The PDK used here is IHP SG13G2 with a modified .lib file: the timing, capacitance and power values were changed, while the .lef, .gds and wire RC files are unchanged. All results below are for the modified .lib, and differ from what the original PDK gives.

==> config.mk <==
export PLATFORM = ihp-sg13g2
export DESIGN_NAME = int8_mac_seq
export DESIGN_NICKNAME = d
export VERILOG_FILES = /design/src/rtl/mac_pkg.sv /design/src/rtl/int8_mac_seq.sv
export SDC_FILE = /design/constraint.sdc
export NUM_CORES = 1
export LEC_CHECK = 0
export BUFFER_PORTS_ARGS = -buffer_cell sg13g2_buf_2
export CAP_MARGIN = 40
export CORE_AREA = 22 22 371 374
export DETAILED_ROUTE_END_ITERATION = 12
export DIE_AREA = 0 0 393 396
export LIB_FILES = /design/modified/sg13g2_stdcell_typ_1p20V_25C.lib
export PLACE_DENSITY = 0.67
export SLEW_MARGIN = 20
export SYNTH_ARGS = -nofsm -noshare
export SYNTH_HDL_FRONTEND = slang
export SYNTH_SLANG_ARGS = --single-unit
==> constraint.sdc <==
create_clock -name clk -period 2 [get_ports clk]
set_input_delay 0 -clock clk [delete_from_list [all_inputs] [get_ports clk]]
set_output_delay 0 -clock clk [all_outputs]
set_load 0.03 [all_outputs]
==> src/rtl/mac_pkg.sv <==
// rtl/mac_pkg.sv - shared types and constants for the int8 MAC sequencer
package mac_pkg;

  typedef enum logic [1:0] {IDLE, FETCH, WAIT, RESULT} state_t;

  localparam int PSUM_W        = 24;
  localparam int LANES_DEFAULT = 33;

endpackage

==> src/rtl/int8_mac_seq.sv <==
// rtl/int8_mac_seq.sv - feeds operand chunks into the int8 MAC and accumulates one result per job
module int8_mac_seq
  import mac_pkg::*;
#(
  parameter int LANES   = LANES_DEFAULT,
  parameter int MAC_LAT = 2,
  parameter int CNT_W   = 8
) (
  input  logic                clk,
  input  logic                rst_n,
  input  logic                start,
  input  logic [CNT_W-1:0]    num_chunks,
  output logic                busy,
  output logic                done,
  input  logic                op_valid,
  output logic                op_ready,
  input  logic [LANES*8-1:0]  op_a,
  input  logic [LANES*8-1:0]  op_b,
  output logic                mac_en,
  output logic [LANES*8-1:0]  mac_a,
  output logic [LANES*8-1:0]  mac_b,
  output logic [PSUM_W-1:0]   mac_psum_in,
  input  logic [PSUM_W-1:0]   mac_psum_out,
  output logic                res_valid,
  input  logic                res_ready,
  output logic [PSUM_W-1:0]   res_data
);

  localparam logic [3:0] LP_LAT = 4'(MAC_LAT);

  state_t               r_state;
  state_t               w_next;
  logic [CNT_W-1:0]     r_left;
  logic [3:0]           r_wcnt;
  logic [PSUM_W-1:0]    r_acc;
  logic [LANES*8-1:0]   r_mac_a;
  logic [LANES*8-1:0]   r_mac_b;

  always_ff @(posedge clk or negedge rst_n) begin
    if (!rst_n) begin
      r_state <= IDLE;
    end else begin
      r_state <= w_next;
    end
  end

  always_comb begin
    w_next    = r_state;
    busy      = 1'b0;
    op_ready  = 1'b0;
    res_valid = 1'b0;
    done      = 1'b0;
    case (r_state)
      IDLE: begin
        if (start) begin
          w_next = (num_chunks != '0) ? FETCH : RESULT;
        end
      end
      FETCH: begin
        busy     = 1'b1;
        op_ready = 1'b1;
        if (op_valid) begin
          w_next = WAIT;
        end
      end
      WAIT: begin
        busy = 1'b1;
        if (r_wcnt == 4'd0) begin
          w_next = (r_left == CNT_W'(1)) ? RESULT : FETCH;
        end
      end
      RESULT: begin
        busy      = 1'b1;
        res_valid = 1'b1;
        if (res_ready) begin
          done   = 1'b1;
          w_next = IDLE;
        end
      end
      default: w_next = IDLE;
    endcase
  end

  // MAC inputs stay frozen for the whole WAIT phase so the MAC output settles cleanly.
  always_ff @(posedge clk or negedge rst_n) begin
    if (!rst_n) begin
      r_left  <= '0;
      r_wcnt  <= '0;
      r_acc   <= '0;
      r_mac_a <= '0;
      r_mac_b <= '0;
    end else begin
      case (r_state)
        IDLE: begin
          if (start) begin
            r_left <= num_chunks;
            r_acc  <= '0;
          end
        end
        FETCH: begin
          if (op_valid) begin
            r_mac_a <= op_a;
            r_mac_b <= op_b;
            r_wcnt  <= LP_LAT;
          end
        end
        WAIT: begin
          if (r_wcnt == 4'd0) begin
            r_acc  <= mac_psum_out;
            r_left <= r_left - CNT_W'(1);
          end else begin
            r_wcnt <= r_wcnt - 4'd1;
          end
        end
        default: ;
      endcase
    end
  end

  assign mac_en      = busy;
  assign mac_a       = r_mac_a;
  assign mac_b       = r_mac_b;
  assign mac_psum_in = r_acc;
  assign res_data    = r_acc;

endmodule

==> ihp-sg13g2_excerpts/config.mk <==
# From ihp-sg13g2/config.mk (excerpt)
# A value set with ?= is a default, which the design's own settings replace.
export DONT_USE_CELLS += \
sg13g2_lgcp_1 \
sg13g2_sighold \
sg13g2_slgcp_1 \
sg13g2_dfrbp_2
export CORE_MARGIN ?= 17.5
export PLACE_DENSITY ?= 0.65
export MIN_ROUTING_LAYER    ?= Metal2
export MAX_ROUTING_LAYER    ?= Metal5
==> ihp-sg13g2_excerpts/tech.lef <==
# From ihp-sg13g2/lef/sg13g2_tech.lef (excerpt)
LAYER Metal1
  TYPE ROUTING ;
  DIRECTION HORIZONTAL ;
  PITCH 0.42 ;
  WIDTH 0.16 ;
END Metal1
LAYER Metal2
  TYPE ROUTING ;
  DIRECTION VERTICAL ;
  PITCH 0.48 ;
  WIDTH 0.20 ;
END Metal2
LAYER Metal3
  TYPE ROUTING ;
  DIRECTION HORIZONTAL ;
  PITCH 0.42 ;
  WIDTH 0.20 ;
END Metal3
LAYER Metal4
  TYPE ROUTING ;
  DIRECTION VERTICAL ;
  PITCH 0.48 ;
  WIDTH 0.20 ;
END Metal4
LAYER Metal5
  TYPE ROUTING ;
  DIRECTION HORIZONTAL ;
  PITCH 0.42 ;
  WIDTH 0.20 ;
END Metal5
# From ihp-sg13g2/lef/sg13g2_stdcell.lef (excerpt)
SITE CoreSite
  CLASS CORE ;
  SIZE 0.48 BY 3.78 ;
END CoreSite
==> ihp-sg13g2_excerpts/setRC.tcl <==
# From ihp-sg13g2/setRC.tcl (excerpt)
# Resistance in kohm and capacitance in pF, per um of wire. Final timing uses extracted values instead.
set_layer_rc -layer Metal2 -resistance 2.53519E-03 -capacitance 1.69121E-04
set_layer_rc -layer Metal3 -resistance 1.54329E-03 -capacitance 1.82832E-04
set_layer_rc -layer Metal4 -resistance 6.31424E-04 -capacitance 1.66454E-04
set_layer_rc -layer Metal5 -resistance 6.84051E-04 -capacitance 8.57431E-05
set_wire_rc -signal -resistance 2.07259E-03 -capacitance 1.73072E-04
set_wire_rc -clock -resistance 2.48603E-03 -capacitance 1.44812E-04
==> ihp-sg13g2_excerpts/modified/cells.lib <==
/* modified .lib (not the original values) */
/* An excerpt, not the whole library; the values are the modified ones that the flow read. It holds,
   for a selection of cell families, the type with the most instances after synthesis of run 1. Some
   cells of the worst setup path after layout of run 1 are included. Delay tables are given for some
   arcs of that path, cut to the rows and columns near its slews and loads. Of an arc's conditions,
   only those that set its delay on the path are kept. Further tables are examples, with their first
   few index points only. Everything else is left out. */
/* /design/modified/sg13g2_stdcell_typ_1p20V_25C.lib (modified) */
library (sg13g2_stdcell_typ_1p20V_25C) {
  delay_model : table_lookup;
  capacitive_load_unit (1,pf);
  leakage_power_unit : "1pW";
  time_unit : "1ns";
  voltage_unit : "1V";
  nom_voltage : 1.2;
  power_lut_template (POWER_7x7ds1) {
    variable_1 : input_transition_time;
    variable_2 : total_output_net_capacitance;
  }
  lu_table_template (TIMING_DELAY_7x7ds1) {
    variable_1 : input_net_transition;
    variable_2 : total_output_net_capacitance;
  }
  power_lut_template (passive_POWER_7x1ds1) {
    variable_1 : input_transition_time;
  }
  cell (sg13g2_a21oi_1) {
    area : 9.072;
    cell_leakage_power : 89.2921;
    pin (Y) {
      direction : "output";
      function : "!((A1*A2)+B1)";
      max_capacitance : 0.3;
      timing () {
        related_pin : "A1";
        timing_sense : negative_unate;
        timing_type : combinational;
        cell_rise (TIMING_DELAY_7x7ds1) {
          index_1 ("0.0186, 0.0966, 0.174");
          index_2 ("0.001, 0.0234");
          values ( \
            "0.03659, 0.139388", \
            "0.0566653, 0.164706", \
            "0.0676545, 0.185993" \
          );
        }
      }
    }
    pin (A1) {
      direction : "input";
      capacitance : 0.00268239;
    }
    pin (A2) {
      direction : "input";
      capacitance : 0.00271405;
    }
    pin (B1) {
      direction : "input";
      capacitance : 0.00256168;
    }
  }
  cell (sg13g2_and2_1) {
    area : 9.072;
    cell_leakage_power : 89.4465;
    pin (X) {
      direction : "output";
      function : "(A*B)";
      max_capacitance : 0.3;
      timing () {
        related_pin : "A";
        timing_sense : positive_unate;
        timing_type : combinational;
        cell_rise (TIMING_DELAY_7x7ds1) {
          index_1 ("0.0186, 0.0966, 0.174");
          index_2 ("0.001, 0.0234, 0.039");
          values ( \
            "0.078894, 0.160748, 0.212754", \
            "0.1172, 0.200212, 0.252128", \
            "0.142337, 0.226332, 0.278517" \
          );
        }
      }
    }
    pin (A) {
      direction : "input";
      capacitance : 0.00190692;
    }
    pin (B) {
      direction : "input";
      capacitance : 0.00190209;
    }
  }
  cell (sg13g2_buf_1) {
    area : 7.2576;
    cell_leakage_power : 80.5314;
    pin (X) {
      direction : "output";
      function : "A";
      max_capacitance : 0.3;
      timing () {
        related_pin : "A";
        timing_sense : positive_unate;
        timing_type : combinational;
        cell_fall (TIMING_DELAY_7x7ds1) {
          index_1 ("0.0186, 0.0966, 0.174, 0.3294, 0.6408");
          index_2 ("0.0234, 0.039, 0.0648");
          values ( \
            "0.0830761, 0.109936, 0.154129", \
            "0.109445, 0.136355, 0.180584", \
            "0.125867, 0.152862, 0.197209", \
            "0.149834, 0.176755, 0.221151", \
            "0.182699, 0.209648, 0.253938" \
          );
        }
      }
      internal_power () {
        related_pin : "A";
        rise_power (POWER_7x7ds1) {
          index_1 ("0.0186, 0.0966, 0.174");
          index_2 ("0.001, 0.0234");
          values ( \
            "0.00708588, 0.00759428", \
            "0.00674938, 0.0071661", \
            "0.00679649, 0.00710219" \
          );
        }
      }
    }
    pin (A) {
      direction : "input";
      capacitance : 0.00192388;
    }
  }
  cell (sg13g2_dfrbpq_1) {
    area : 48.9888;
    cell_leakage_power : 301.204;
    pin (Q) {
      direction : "output";
      function : "IQ";
      max_capacitance : 0.3;
      timing () {
        related_pin : "CLK";
        timing_sense : non_unate;
        timing_type : rising_edge;
        cell_fall (TIMING_DELAY_7x7ds1) {
          index_1 ("0.0186, 0.0966");
          index_2 ("0.001, 0.0234");
          values ( \
            "0.183599, 0.24885", \
            "0.228354, 0.293755" \
          );
        }
      }
    }
    pin (CLK) {
      direction : "input";
      capacitance : 0.00299125;
      internal_power () {
        rise_power (passive_POWER_7x1ds1) {
          index_1 ("0.0186, 0.0966, 0.174");
          values ( \
            "0.0113782, 0.0109803, 0.0110075" \
          );
        }
      }
    }
    pin (D) {
      direction : "input";
      capacitance : 0.00153319;
    }
    pin (RESET_B) {
      direction : "input";
      capacitance : 0.00549359;
    }
    ff (IQ,IQN) {
      clear : "RESET_B'";
      clocked_on : "CLK";
      next_state : "D";
    }
  }
  cell (sg13g2_inv_1) {
    area : 5.4432;
    cell_leakage_power : 42.2121;
    pin (Y) {
      direction : "output";
      function : "!(A)";
      max_capacitance : 0.3;
      timing () {
        related_pin : "A";
        timing_sense : negative_unate;
        timing_type : combinational;
        cell_rise (TIMING_DELAY_7x7ds1) {
          index_1 ("0.0186, 0.0966, 0.174");
          index_2 ("0.001, 0.0234");
          values ( \
            "0.0230325, 0.0950845", \
            "0.0446134, 0.142664", \
            "0.0553944, 0.180354" \
          );
        }
      }
    }
    pin (A) {
      direction : "input";
      capacitance : 0.0031542;
    }
  }
  cell (sg13g2_mux2_1) {
    area : 18.144;
    cell_leakage_power : 261.119;
    pin (X) {
      direction : "output";
      function : "(!S*A0)+(S*A1)";
      max_capacitance : 0.3;
      timing () {
        related_pin : "S";
        timing_sense : negative_unate;
        timing_type : combinational;
        when : "(A0 * !A1)";
        cell_rise (TIMING_DELAY_7x7ds1) {
          index_1 ("0.0966, 0.174");
          index_2 ("0.001, 0.0234");
          values ( \
            "0.139931, 0.205116", \
            "0.159399, 0.224559" \
          );
        }
      }
      internal_power () {
        related_pin : "S";
        rise_power (POWER_7x7ds1) {
          index_1 ("0.0186, 0.0966");
          index_2 ("0.001, 0.0234, 0.039");
          values ( \
            "0.00998445, 0.0104031, 0.0104334", \
            "0.00988397, 0.0102814, 0.0103456" \
          );
        }
      }
    }
    pin (A0) {
      direction : "input";
      capacitance : 0.00275274;
    }
    pin (A1) {
      direction : "input";
      capacitance : 0.00285576;
    }
    pin (S) {
      direction : "input";
      capacitance : 0.00499981;
    }
  }
  cell (sg13g2_nand2_1) {
    area : 7.2576;
    pin (Y) {
      direction : "output";
      function : "!(A*B)";
      max_capacitance : 0.3;
      timing () {
        related_pin : "B";
        timing_sense : negative_unate;
        timing_type : combinational;
        cell_fall (TIMING_DELAY_7x7ds1) {
          index_1 ("0.0966, 0.174, 0.3294");
          index_2 ("0.0648, 0.108, 0.18");
          values ( \
            "0.314944, 0.480716, 0.757045", \
            "0.348711, 0.514766, 0.790991", \
            "0.411899, 0.581554, 0.858449" \
          );
        }
      }
    }
    pin (A) {
      direction : "input";
      capacitance : 0.00219331;
    }
    pin (B) {
      direction : "input";
      capacitance : 0.00226337;
    }
  }
  cell (sg13g2_nand2b_1) {
    area : 9.072;
    cell_leakage_power : 132.477;
    pin (Y) {
      direction : "output";
      function : "!(!A_N*B)";
      max_capacitance : 0.3;
    }
    pin (A_N) {
      direction : "input";
      capacitance : 0.00170406;
    }
    pin (B) {
      direction : "input";
      capacitance : 0.00229928;
    }
  }
  cell (sg13g2_nor2b_1) {
    area : 9.072;
    cell_leakage_power : 79.4574;
    pin (Y) {
      direction : "output";
      function : "!(A+!B_N)";
      max_capacitance : 0.3;
      timing () {
        related_pin : "A";
        timing_sense : negative_unate;
        timing_type : combinational;
        cell_rise (TIMING_DELAY_7x7ds1) {
          index_1 ("0.0186, 0.0966");
          index_2 ("0.001, 0.0234");
          values ( \
            "0.0392074, 0.186578", \
            "0.0646621, 0.22573" \
          );
        }
      }
    }
    pin (A) {
      direction : "input";
      capacitance : 0.00295271;
    }
    pin (B_N) {
      direction : "input";
      capacitance : 0.00228859;
    }
  }
  cell (sg13g2_o21ai_1) {
    area : 9.072;
    cell_leakage_power : 88.648;
    pin (Y) {
      direction : "output";
      function : "!((A1+A2)*B1)";
      max_capacitance : 0.3;
      timing () {
        related_pin : "A1";
        timing_sense : negative_unate;
        timing_type : combinational;
        cell_rise (TIMING_DELAY_7x7ds1) {
          index_1 ("0.0186, 0.0966, 0.174");
          index_2 ("0.001, 0.0234, 0.039");
          values ( \
            "0.0507995, 0.169957, 0.251548", \
            "0.0724647, 0.194584, 0.276391", \
            "0.0865518, 0.215661, 0.297767" \
          );
        }
      }
    }
    pin (A1) {
      direction : "input";
      capacitance : 0.00279839;
    }
    pin (A2) {
      direction : "input";
      capacitance : 0.0027727;
    }
    pin (B1) {
      direction : "input";
      capacitance : 0.00266399;
    }
  }
  cell (sg13g2_or2_1) {
    area : 9.072;
    cell_leakage_power : 113.746;
    pin (X) {
      direction : "output";
      function : "(A+B)";
      max_capacitance : 0.3;
      timing () {
        related_pin : "A";
        timing_sense : positive_unate;
        timing_type : combinational;
        cell_rise (TIMING_DELAY_7x7ds1) {
          index_1 ("0.0186, 0.0966, 0.174");
          index_2 ("0.001, 0.0234, 0.039");
          values ( \
            "0.057494, 0.124788, 0.169089", \
            "0.095401, 0.163229, 0.207584", \
            "0.119847, 0.188561, 0.232875" \
          );
        }
      }
    }
    pin (A) {
      direction : "input";
      capacitance : 0.00261688;
    }
    pin (B) {
      direction : "input";
      capacitance : 0.00243495;
    }
  }
}
Results with the modified .lib:
# [The excerpt's cells in the synthesized netlist of run 1]
[synth_cells_by_type] lib_cell="dfrbpq_1" n=566 area_um2=27727.7
[synth_cells_by_type] lib_cell="mux2_1" n=554 area_um2=10051.8
[synth_cells_by_type] lib_cell="buf_1" n=59 area_um2=428.2
[synth_cells_by_type] lib_cell="and2_1" n=27 area_um2=244.9
[synth_cells_by_type] lib_cell="o21ai_1" n=13 area_um2=117.9
[synth_cells_by_type] lib_cell="a21oi_1" n=10 area_um2=90.7
[synth_cells_by_type] lib_cell="nand2b_1" n=7 area_um2=63.5
[synth_cells_by_type] lib_cell="nor2b_1" n=7 area_um2=63.5
[synth_cells_by_type] lib_cell="nand2_1" n=5 area_um2=36.3
[synth_cells_by_type] lib_cell="or2_1" n=4 area_um2=36.3
[synth_cells_by_type] lib_cell="inv_1" n=3 area_um2=16.3
[synth_cells_by_type] lib_cell="other types (15)" n=80 area_um2=948.9
[synth_cells_by_type] lib_cell="total" n=1335 area_um2=39826.0

# [Worst setup path after layout of run 1, arc by arc]
# Extracted parasitics: loads include the wires, and delays are computed at the effective capacitance, not at the whole load.
[layout_path_start] path_type="register to register" launch_clock_arrival_ns=0.2318
[layout_path_arcs] lib_cell="dfrbpq_1" arc="CLK -> Q" edge_in_out="rise -> fall" wire_delay_in_ns=0.0000 input_transition_ns=0.0181 fanout=2 load_pF=0.0106 cell_delay_ns=0.2112
[layout_path_arcs] lib_cell="nor2b_1" arc="A -> Y" edge_in_out="fall -> rise" wire_delay_in_ns=0.0002 input_transition_ns=0.0489 fanout=3 load_pF=0.0109 cell_delay_ns=0.1166
[layout_path_arcs] lib_cell="nand2_1" arc="B -> Y" edge_in_out="rise -> fall" wire_delay_in_ns=0.0001 input_transition_ns=0.1202 fanout=7 load_pF=0.0680 cell_delay_ns=0.3356
[layout_path_arcs] lib_cell="buf_1" arc="A -> X" edge_in_out="fall -> fall" wire_delay_in_ns=0.0038 input_transition_ns=0.3633 fanout=7 load_pF=0.0371 cell_delay_ns=0.1768
[layout_path_arcs] lib_cell="buf_1" arc="A -> X" edge_in_out="fall -> fall" wire_delay_in_ns=0.0003 input_transition_ns=0.0945 fanout=6 load_pF=0.0270 cell_delay_ns=0.1148
[layout_path_arcs] lib_cell="buf_1" arc="A -> X" edge_in_out="fall -> fall" wire_delay_in_ns=0.0005 input_transition_ns=0.0694 fanout=5 load_pF=0.0374 cell_delay_ns=0.1240
[layout_path_arcs] lib_cell="buf_1" arc="A -> X" edge_in_out="fall -> fall" wire_delay_in_ns=0.0006 input_transition_ns=0.0934 fanout=5 load_pF=0.0404 cell_delay_ns=0.1371
[layout_path_arcs] lib_cell="mux2_1" arc="S -> X" edge_in_out="fall -> rise" wire_delay_in_ns=0.0009 input_transition_ns=0.1002 fanout=1 load_pF=0.0132 cell_delay_ns=0.1761
[layout_path_end] arrival_time_ns=1.6307 required_time_ns=2.0867 slack_ns=0.4560

Results with the modified .lib:
==> impl_results.md, run 1 <==
- Syn_nets: 1900
- Placed insts: 2596
- Post-synth top area cell: dfrbpq_1
- Detailed Routing Iterations Pass 1: 5
- Vias per Instance: 5.96
- Classification of the worst setup path: reg -> reg
- Top-count cell post-synth: dfrbpq_1
- Violated checks: max-fanout violations
- Core Rows: 92
- Dominant cells by area after synthesis: dfrbpq_1, mux2_1, buf_1, buf_2, and2_1
- Fill count: 5847
- Ys Warns: 1
- Worst Tran Pin Value: 0.363 ns
- Placer Congestion: 0.673
- Layout Cells excl Fill: 3258
- FF/Latch Area: 27700 um2
- RSZ-0062 raised after global routing: false
- Final hold slack: 0.111 ns
- Port-buffer cells: 1145
- Die area: 156000 um2
- Layout Nets: 3813
- WP data required: 2.09 ns
- Post-cts resize count: 0
- I/O pin count: 1146
- Wire per inst: 46.6 um
- Tap cells: 0
- Vias in the first global route: 20292
- CTS Buf Count: 88
- Worst Hold Class: in -> async
- Antenna-violating nets left: 0
- Max Cap Viol: 0
- Drt total wl: 152000 um
- Synth top cells by count: dfrbpq_1, mux2_1, buf_1, buf_2, and2_1
- Maximum clock frequency: 648 MHz
- Cell variety after synth: 26
- Clock root buffer: buf_16
- All-layer global routing usage: 12.1%
- CP Capture Type: flip-flop
- Metal4 wire len: 6240 um
- Worst-Skew Late Latency: 0.24 ns
- CTS Sinks: 566
- DR top layer: Metal5
- Top_reg_cell synth: dfrbpq_1
- Dpl hpwl: 119000 um
- Deepest clock path buffer count: 3
- First-pass GRT wire length: 202000 um
- PwrDens: 909 nW/um2
- Multi-input logic area: 11100 um2
- Final min period: 1.54 ns
- Layout cell share with drive strength beyond 1: 38.7%
- Clock Skew: 0.00972 ns
- Crit start category: flip-flop
- DRC: 0
- Metal2 wire length: 83300 um
- Mapped Area: 39800 um2
- Via count: 19413
- Flops & latches, synth: 566
- Hold-fix buffers at CTS: 540
- Die height: 396 um
- Clk slew on worst S/H paths: 0.02 ns
- Area growth syn-to-layout: 61.8%
- Initial antenna violation count: 4
- Gr ovfl total: 0
- Die span in x: 393 um
- Leak: 2.95 uW
- Largest net degree at the start of global routing: 17
- Placeable Area: 121000 um2
- CP arrival: 1.63 ns
- Initial DRC count: 1493
- Period utilization: 77.2%
- Routed wl Metal3: 62100 um
- H-tree levels: 4
- Final setup TNS: 0 ns
- Final Setup Violations: 0
- Max-slew violations: 0
- Mapped Cells: 1335
- Maximum fanout along the worst path: 7
- Max-fanout violation count: 1
- Max-slew headroom: 85.5%
- Endpoints failing hold: 0
- Yosys top cell area share: 69.6%
- Status: finished, violations left
- Syn avg cell area: 29.8 um2
- Post-synthesis sequential area ratio: 69.6%
- Setup Buffers After CTS: 0
- CTS tree: built
- Starting Density: 32.9%
- Peak supply drop: 12.6 mV
state kept, by name, summed over array words and instances (netlist names):
name         flops
mac_b          264
r_wcnt           4
mac_psum_in     24
mac_a          264
r_state          2
r_left           8
per-layer routing:
layer | up-vias | GRT usage (%)
Metal2 | 9677 | 31.3
Metal4 | 8 | 0.438
Metal5 | - | 0
Metal1 | 9009 | -
Metal3 | 719 | 17.9
logic make-up (layout without fill, tap and decap cells):
family                 after synthesis  after routing  share of synthesized area (%)
flip-flops                         566            566                           69.6
multiplexers                       554            554                           25.2
AO/OA/AOI/OAI                       28             28                          0.688
other                                0              2                              0
AND/OR/NAND/NOR                     80             80                           1.89
buffers and inverters              107           2028                           2.56
cell type report:
| cell class | instances | share of cell area (%) |
|---|---|---|
| sequential | 566 | 43.0 |
| antenna | 2 | 0.0169 |
| clock buffer | 97 | 6.83 |
| clock inverter | 1 | 0.0113 |
| multi-input combinational | 662 | 17.2 |
| inverter | 3 | 0.0253 |
| timing repair buffer | 1927 | 32.9 |
placed cells by master, fill, tap and decap left out:
master | netlist | layout
buf_16 | 3 | 97
dfrbpq_1 | 566 | 566
nor2b_1 | 7 | 7
a21o_1 | 2 | 2
inv_2 | 0 | 1
o21ai_1 | 13 | 13
mux2_1 | 554 | 554
or2_1 | 4 | 4
antennanp | 0 | 2
nor4_2 | 1 | 1
nand3_1 | 7 | 7
a221oi_1 | 2 | 2
nand4_1 | 5 | 5
buf_1 | 59 | 205
nor2_1 | 5 | 5
a21oi_1 | 10 | 10
or3_1 | 1 | 1
buf_2 | 38 | 1160
nor2b_2 | 1 | 1
nand2b_1 | 7 | 7
a22oi_1 | 1 | 1
nor4_1 | 3 | 3
dlygate4sd3_1 | 0 | 562
nor3_1 | 4 | 4
nand3b_1 | 3 | 3
and2_1 | 27 | 27
inv_1 | 3 | 3
nand2_1 | 5 | 5
through the flow:
stage	cell area, um2	setup WS, ns	util [%]	total power (uW)
after floorplan	39800	0.833	-	36600
after global placement	50800	0.494	41.9	44800
after detailed placement	50800	0.439	41.9	45000
after CTS	64100	0.434	52.9	58100
after global routing	64400	0.290	53.2	60100
final	64400	0.456	53.2	58600
power breakdown:
part           switching [uW]  internal [uW]
sequential               2320          23800
combinational           11000           9250
clock                    3440           8750
total                   16700          41800
worst max-delay path, stage by stage, from the launching register on:
cell and delay (ns):
dfrbpq_1 0.21, nor2b_1 0.12, nand2_1 0.34, buf_1 0.18, buf_1 0.11, buf_1 0.12, buf_1 0.14, mux2_1 0.18
path summary, 6_finish.rpt:
path / from / end / slack, ns / cells after the start
min: rst_n / mac_a[61]$_DFFE_PN0P_ / 0.11 / 2
max reg2reg: r_state[1]$_DFFE_PN0P_ / mac_a[164]$_DFFE_PN0P_ / 0.46 / 7
max in group asynchronous: rst_n / mac_a[206]$_DFFE_PN0P_ / 1.05 / 6
min reg2reg: r_wcnt[3]$_DFFE_PN0P_ / r_wcnt[3]$_DFFE_PN0P_ / 0.34 / 2
min in group clk: start / r_left[0]$_DFFE_PN0P_ / 0.11 / 5
max: r_state[1]$_DFFE_PN0P_ / mac_a[164]$_DFFE_PN0P_ / 0.46 / 7
Power figures use the tool's default switching activity.
==> run 2, diff against run 1 <==
- PLACE_DENSITY: 0.67 -> 0.69
- clock period: 2 -> 1.3 ns (I/O delays scaled with it)
Results with the modified .lib:
==> impl_results.md, run 2 (synthesized netlist as in run 1, its figures left out) <==
- Period utilization: 92.4% (was 77.2%)
- Die height: 396 um (unchanged)
- Wire per inst: 44.6 um (was 46.6 um)
- Final Setup Violations: 0 (unchanged)
- Starting Density: 32.9% (unchanged)
- Max-slew headroom: 91.4% (was 85.5%)
- Worst Hold Class: in -> reg (was in -> async)
- CTS tree: built (unchanged)
- PwrDens: 1390 nW/um2 (was 909 nW/um2)
- Classification of the worst setup path: reg -> reg (unchanged)
- Clk slew on worst S/H paths: 0.02 ns (about the same)
- Metal4 wire len: 6140 um (was 6240 um)
- Commonest non-fill, non-tap cell in the layout: buf_2 (unchanged)
- Placer Congestion: 0.672 (was 0.673)
- Layout Nets: 3836 (was 3813)
- Fill count: 5832 (was 5847)
- Die span in x: 393 um (unchanged)
- Max-fanout violation count: 1 (unchanged)
- Worst-Skew Late Latency: 0.24 ns (about the same)
- Worst Tran Pin Value: 0.217 ns (was 0.363 ns)
- Placeable Area: 121000 um2 (unchanged)
- Commonest non-fill, non-tap cells in the layout: buf_2, dfrbpq_1, dlygate4sd3_1 (unchanged)
- Endpoints failing hold: 0 (unchanged)
- Placed insts: 2618 (was 2596)
- Max-slew violations: 0 (unchanged)
- Drt total wl: 146000 um (was 152000 um)
- Vias per Instance: 5.95 (was 5.96)
- Clock root buffer: buf_16 (unchanged)
- Via count: 19501 (was 19413)
- CTS Buf Count: 88 (unchanged)
- Largest net degree at the start of global routing: 17 (unchanged)
- Layout cell share with drive strength beyond 1: 39.7% (was 38.7%)
- All-layer global routing usage: 11.7% (was 12.1%)
- Final Util: 53.3% (was 53.2%)
- Max Cap Viol: 0 (unchanged)
- WP data required: 1.39 ns (was 2.09 ns)
- Core Rows: 92 (unchanged)
- CTS Sinks: 566 (unchanged)
- Die area: 156000 um2 (unchanged)
- DRC: 0 (unchanged)
- I/O pin count: 1146 (unchanged)
- Deepest clock path buffer count: 3 (unchanged)
- Status: finished, violations left (unchanged)
- Layout Cells excl Fill: 3279 (was 3258)
- Antenna-violating nets left: 0 (unchanged)
- Detailed Routing Iterations Pass 1: 4 (was 5)
- Clock Skew: 0.0111 ns (was 0.00972 ns)
- Final min period: 1.20 ns (was 1.54 ns)
- Port-buffer cells: 1145 (unchanged)
- Dpl hpwl: 112000 um (was 119000 um)
- DP Area: 51100 um2 (was 50800 um2)
- CP Capture Type: flip-flop (unchanged)
- Violated checks: max-fanout violations (unchanged)
- Area growth syn-to-layout: 62.3% (was 61.8%)
- First-pass GRT wire length: 198000 um (was 202000 um)
- RSZ-0062 raised after global routing: false (unchanged)
- Initial antenna violation count: 0 (was 4)
- Gr ovfl total: 0 (unchanged)
- Initial DRC count: 1445 (was 1493)
- Finished Cell Area: 64600 um2 (was 64400 um2)
- Peak supply drop: 33.1 mV (was 12.6 mV)
- Metal2 wire length: 80500 um (was 83300 um)
- Tap cells: 0 (unchanged)
- CP arrival: 1.29 ns (was 1.63 ns)
- Crit start category: flip-flop (unchanged)
- Maximum clock frequency: 832 MHz (was 648 MHz)
- Routed wl Metal3: 59500 um (was 62100 um)
- Leak: 2.94 uW (was 2.95 uW)
- H-tree levels: 4 (unchanged)
- Final setup TNS: 0 ns (unchanged)
- Maximum fanout along the worst path: 5 (was 7)
- N_diodes: 0 (was 2)
- Vias in the first global route: 20300 (was 20292)
[run 2: area by class of cell]
class / count / area, um2 / area share (%)
timing repair buffer: 1950 / 21400 / 33.1
clock buffer: 97 / 4400 / 6.81
clock inverter: 1 / 7.26 / 0.0112
multi-input combinational: 662 / 11100 / 17.1
sequential: 566 / 27700 / 42.9
inverter: 3 / 16.3 / 0.0253
[run 2: repair_timing]
action | 4_1_cts | 5_1_grt
setup endpoints to repair | 0 | 22
setup buffers | 0 | 4
hold buffers | 544 | 15
hold endpoints to repair | 560 | 15
gates resized for setup | 0 | 1
[run 2: worst paths after layout]
check	from	to	slack (ns)	cells after the start
min reg2reg	r_left[4]$_DFFE_PN0P_	r_left[4]$_DFFE_PN0P_	0.33	2
min	op_valid	r_state[1]$_DFFE_PN0P_	0.06	4
max	r_wcnt[1]$_DFFE_PN0P_	mac_psum_in[0]$_DFFE_PN0P_	0.1	7
max reg2reg	r_wcnt[1]$_DFFE_PN0P_	mac_psum_in[0]$_DFFE_PN0P_	0.1	7
min in group asynchronous	rst_n	mac_a[24]$_DFFE_PN0P_	0.18	2
max in group asynchronous	rst_n	mac_b[45]$_DFFE_PN0P_	0.63	5
[run 2: worst max-delay path, stage by stage (launching register included)]
cell      delay (ns)
dfrbpq_1        0.21
nor4_2          0.15
buf_2           0.09
a21o_1          0.08
nor2b_2         0.15
buf_2           0.11
buf_1           0.11
mux2_1          0.17
[run 2: report_power, final]
part | internal (uW) | total (uW) | switching [uW]
combinational | 14400 | 31100 | 16700
sequential | 36700 | 40200 | 3560
clock | 13500 | 18700 | 5260
[run 2: metal layers]
layer	share of wire (%)	global-route usage [%]	vias to the layer above
Metal4	4.2	0.704	6
Metal5	0.016	0	-
Metal2	55	30.3	9796
Metal1	-	-	9037
Metal3	41	17.1	662
[run 2: stage by stage]
step | total power (uW) | hold WS (ns) | setup WS [ns]
floorplan | 56400 | 0.115 | 0.133
global placement | 68800 | 0.182 | 0.0952
detailed placement | 69300 | 0.183 | 0.0461
CTS | 89300 | -0.0520 | 0.0310
global route | 92500 | 0.00521 | 0.0131
finish | 90100 | 0.0570 | 0.0987
==> run 3, diff against run 2 <==
- CTS_BUF_LIST: default -> sg13g2_buf_8
- PLACE_DENSITY: 0.69 -> 0.67
- clock period: 1.3 -> 1.6 ns (I/O delays scaled with it)
Results with the modified .lib:
==> impl_results.md, run 3 (synthesized netlist as in run 1, its figures left out) <==
- Multi-input logic area: 11100 um2 (unchanged)
- Vias in the first global route: 20316 (was 20300)
- Max Cap Viol: 0 (unchanged)
- Worst Tran Pin Value: 0.218 ns (was 0.217 ns)
- Initial antenna violation count: 4 (was 0)
- Status: finished, violations left (unchanged)
- Final hold slack: 0.0728 ns (was 0.0570 ns)
- H-tree levels: 4 (unchanged)
- Area growth syn-to-layout: 56.7% (was 62.3%)
- Clock Skew: 0.00741 ns (was 0.0111 ns)
- Sw power: 20100 uW (was 25500 uW)
- Maximum fanout along the worst path: 8 (was 5)
- Via count: 19317 (was 19501)
- Layout Nets: 3822 (was 3836)
- RR Startpoint: r_state[1]$_DFFE_PN0P_ (was r_wcnt[1]$_DFFE_PN0P_)
- Deepest clock path buffer count: 3 (unchanged)
- FF/Latch Area: 27700 um2 (unchanged)
- Combinational share of power: 37.6% (was 34.6%)
- Placer Congestion: 0.679 (was 0.672)
- Layout cell share with drive strength beyond 1: 38.7% (was 39.7%)
- Die height: 396 um (unchanged)
- Metal4 wire len: 5960 um (was 6140 um)
- FF-to-FF setup slack: 0.28 ns (was 0.1 ns)
- Gr ovfl total: 0 (unchanged)
- Crit start category: flip-flop (unchanged)
- Internal power: 46900 uW (was 64600 uW)
- PwrDens: 1070 nW/um2 (was 1390 nW/um2)
- Dpl hpwl: 119000 um (was 112000 um)
- Commonest non-fill, non-tap cell in the layout: buf_2 (unchanged)
- Routed wl Metal3: 61500 um (was 59500 um)
- Max-slew violations: 0 (unchanged)
- CP Capture Type: flip-flop (unchanged)
- Max-fanout violation count: 1 (unchanged)
- Violated checks: max-fanout violations (unchanged)
- Detailed Routing Iterations Pass 1: 4 (unchanged)
- Post-cts resize count: 0 (unchanged)
- Peak supply drop: 17.3 mV (was 33.1 mV)
- Final Setup Violations: 0 (unchanged)
- FF-to-FF path depth: 7 (unchanged)
- R2R Path End: mac_b[93]$_DFFE_PN0P_ (was mac_psum_in[0]$_DFFE_PN0P_)
- First-pass GRT wire length: 200000 um (was 198000 um)
- Drt total wl: 148000 um (was 146000 um)
- All-layer global routing usage: 11.9% (was 11.7%)
- Commonest non-fill, non-tap cells in the layout: buf_2, dfrbpq_1, dlygate4sd3_1 (unchanged)
- CTS Buf Count: 89 (was 88)
- Die area: 156000 um2 (unchanged)
- Metal2 wire length: 80800 um (was 80500 um)
- Leak: 2.97 uW (was 2.94 uW)
- Maximum clock frequency: 759 MHz (was 832 MHz)
- Classification of the worst setup path: reg -> reg (unchanged)
- I/O pin count: 1146 (unchanged)
- Clock root buffer: buf_8 (was buf_16)
- Worst setup path end: mac_b[93]$_DFFE_PN0P_ (was mac_psum_in[0]$_DFFE_PN0P_)
- Endpoints failing hold: 0 (unchanged)
- CP arrival: 1.44 ns (was 1.29 ns)
- Setup Buffers After CTS: 0 (unchanged)
- Clk slew on worst S/H paths: 0.03 ns (was 0.02 ns)
- Final setup TNS: 0 ns (unchanged)
- CP Launch Point: r_state[1]$_DFFE_PN0P_ (was r_wcnt[1]$_DFFE_PN0P_)
- Antenna-violating nets left: 0 (unchanged)
- Starting Density: 32.9% (unchanged)
- Placeable Area: 121000 um2 (unchanged)
- Worst Hold Class: in -> reg (unchanged)
- Fill count: 6119 (was 5832)
- Hold-fix buffers at CTS: 541 (was 544)
- RSZ-0062 raised after global routing: false (unchanged)
- Clock power share: 13.8% (was 20.8%)
- Period utilization: 82.3% (was 92.4%)
- WP data required: 1.72 ns (was 1.39 ns)
- CTS Sinks: 566 (unchanged)
- Port-buffer cells: 1145 (unchanged)
- Initial DRC count: 1398 (was 1445)
- CTS tree: built (unchanged)
- DRC: 0 (unchanged)
- Largest net degree at the start of global routing: 17 (unchanged)
- Vias per Instance: 5.91 (was 5.95)
- Max-slew headroom: 91.3% (was 91.4%)
- Tap cells: 0 (unchanged)
- Sw frac: 30.0% (was 28.3%)
- Reg power frac: 48.6% (was 44.7%)
- Wire per inst: 45.4 um (was 44.6 um)
- Final min period: 1.32 ns (was 1.20 ns)
- Worst-Skew Late Latency: 0.27 ns (was 0.24 ns)
- Die span in x: 393 um (unchanged)
- Core Rows: 92 (unchanged)
run 3: cell count changes in the layout (fill, tap and decap cells not counted), moves of 2 or more:
cell,change
buf_1,+17
buf_16,-97
buf_2,-37
buf_8,+97
dlygate4sd3_1,+5
inv_1,+2
inv_4,+2
run 3: worst min path at each step:
stage	startpoint	end	slack, ns	depth (start not counted)
final	start	r_left[0]$_DFFE_PN0P_	0.07	5
after global routing	start	r_left[0]$_DFFE_PN0P_	0.01	5
after CTS	mac_psum_out[11]	mac_psum_in[11]$_DFFE_PN0P_	-0.08	3
after detailed placement	op_a[64]	mac_a[64]$_DFFE_PN0P_	0.18	2
after global placement	op_a[34]	mac_a[34]$_DFFE_PN0P_	0.18	2
after floorplan	rst_n	mac_a[0]$_DFFE_PN0P_	0.12	0
run 3: critical path, stage by stage, from the launching register on:
cell and delay [ns]:
dfrbpq_1 0.24, nor2b_1 0.08, nand2_1 0.06, buf_2 0.12, buf_1 0.14, buf_1 0.14, buf_1 0.18, mux2_1 0.20
run 3: power groups by stage:
stage	clock, uW	sequential [uW]	combinational, uW
final	9230	32600	25200
after global placement	0	32400	23600
after floorplan	0	38200	7650
after CTS	9210	32500	24900
after global routing	9750	33100	26200
after detailed placement	0	32500	23800
run 3: per-stage QoR:
step                area, um2  std cells  worst slack (ns)  total power, uW  util [%]
floorplan               39800       1335             0.433            45800         -
global placement        50900       2602             0.326            56000      42.0
detailed placement      50900       2602             0.254            56300      42.0
CTS                     62000       3244             0.246            66600      51.2
global route            62400       3268             0.172            69100      51.5
finish                  62400       3268             0.283            67000      51.5
run 3: cell type report:
cell class	count	area share, %
clock buffers	97	3.67
flip-flops and latches	566	44.4
repair buffers	1935	34.1
inverters	3	0.0262
diodes	1	0.00872
clock inverters	4	0.0523
multi-input cells	662	17.7
run 3: layer usage:
metal / global-route usage [%] / up-vias / share of wire, %
Metal4: 0.432 / 4 / 4.0
Metal5: 0 / - / 0.014
Metal2: 30.6 / 9617 / 54
Metal1: - / 9033 / -
Metal3: 17.9 / 663 / 41
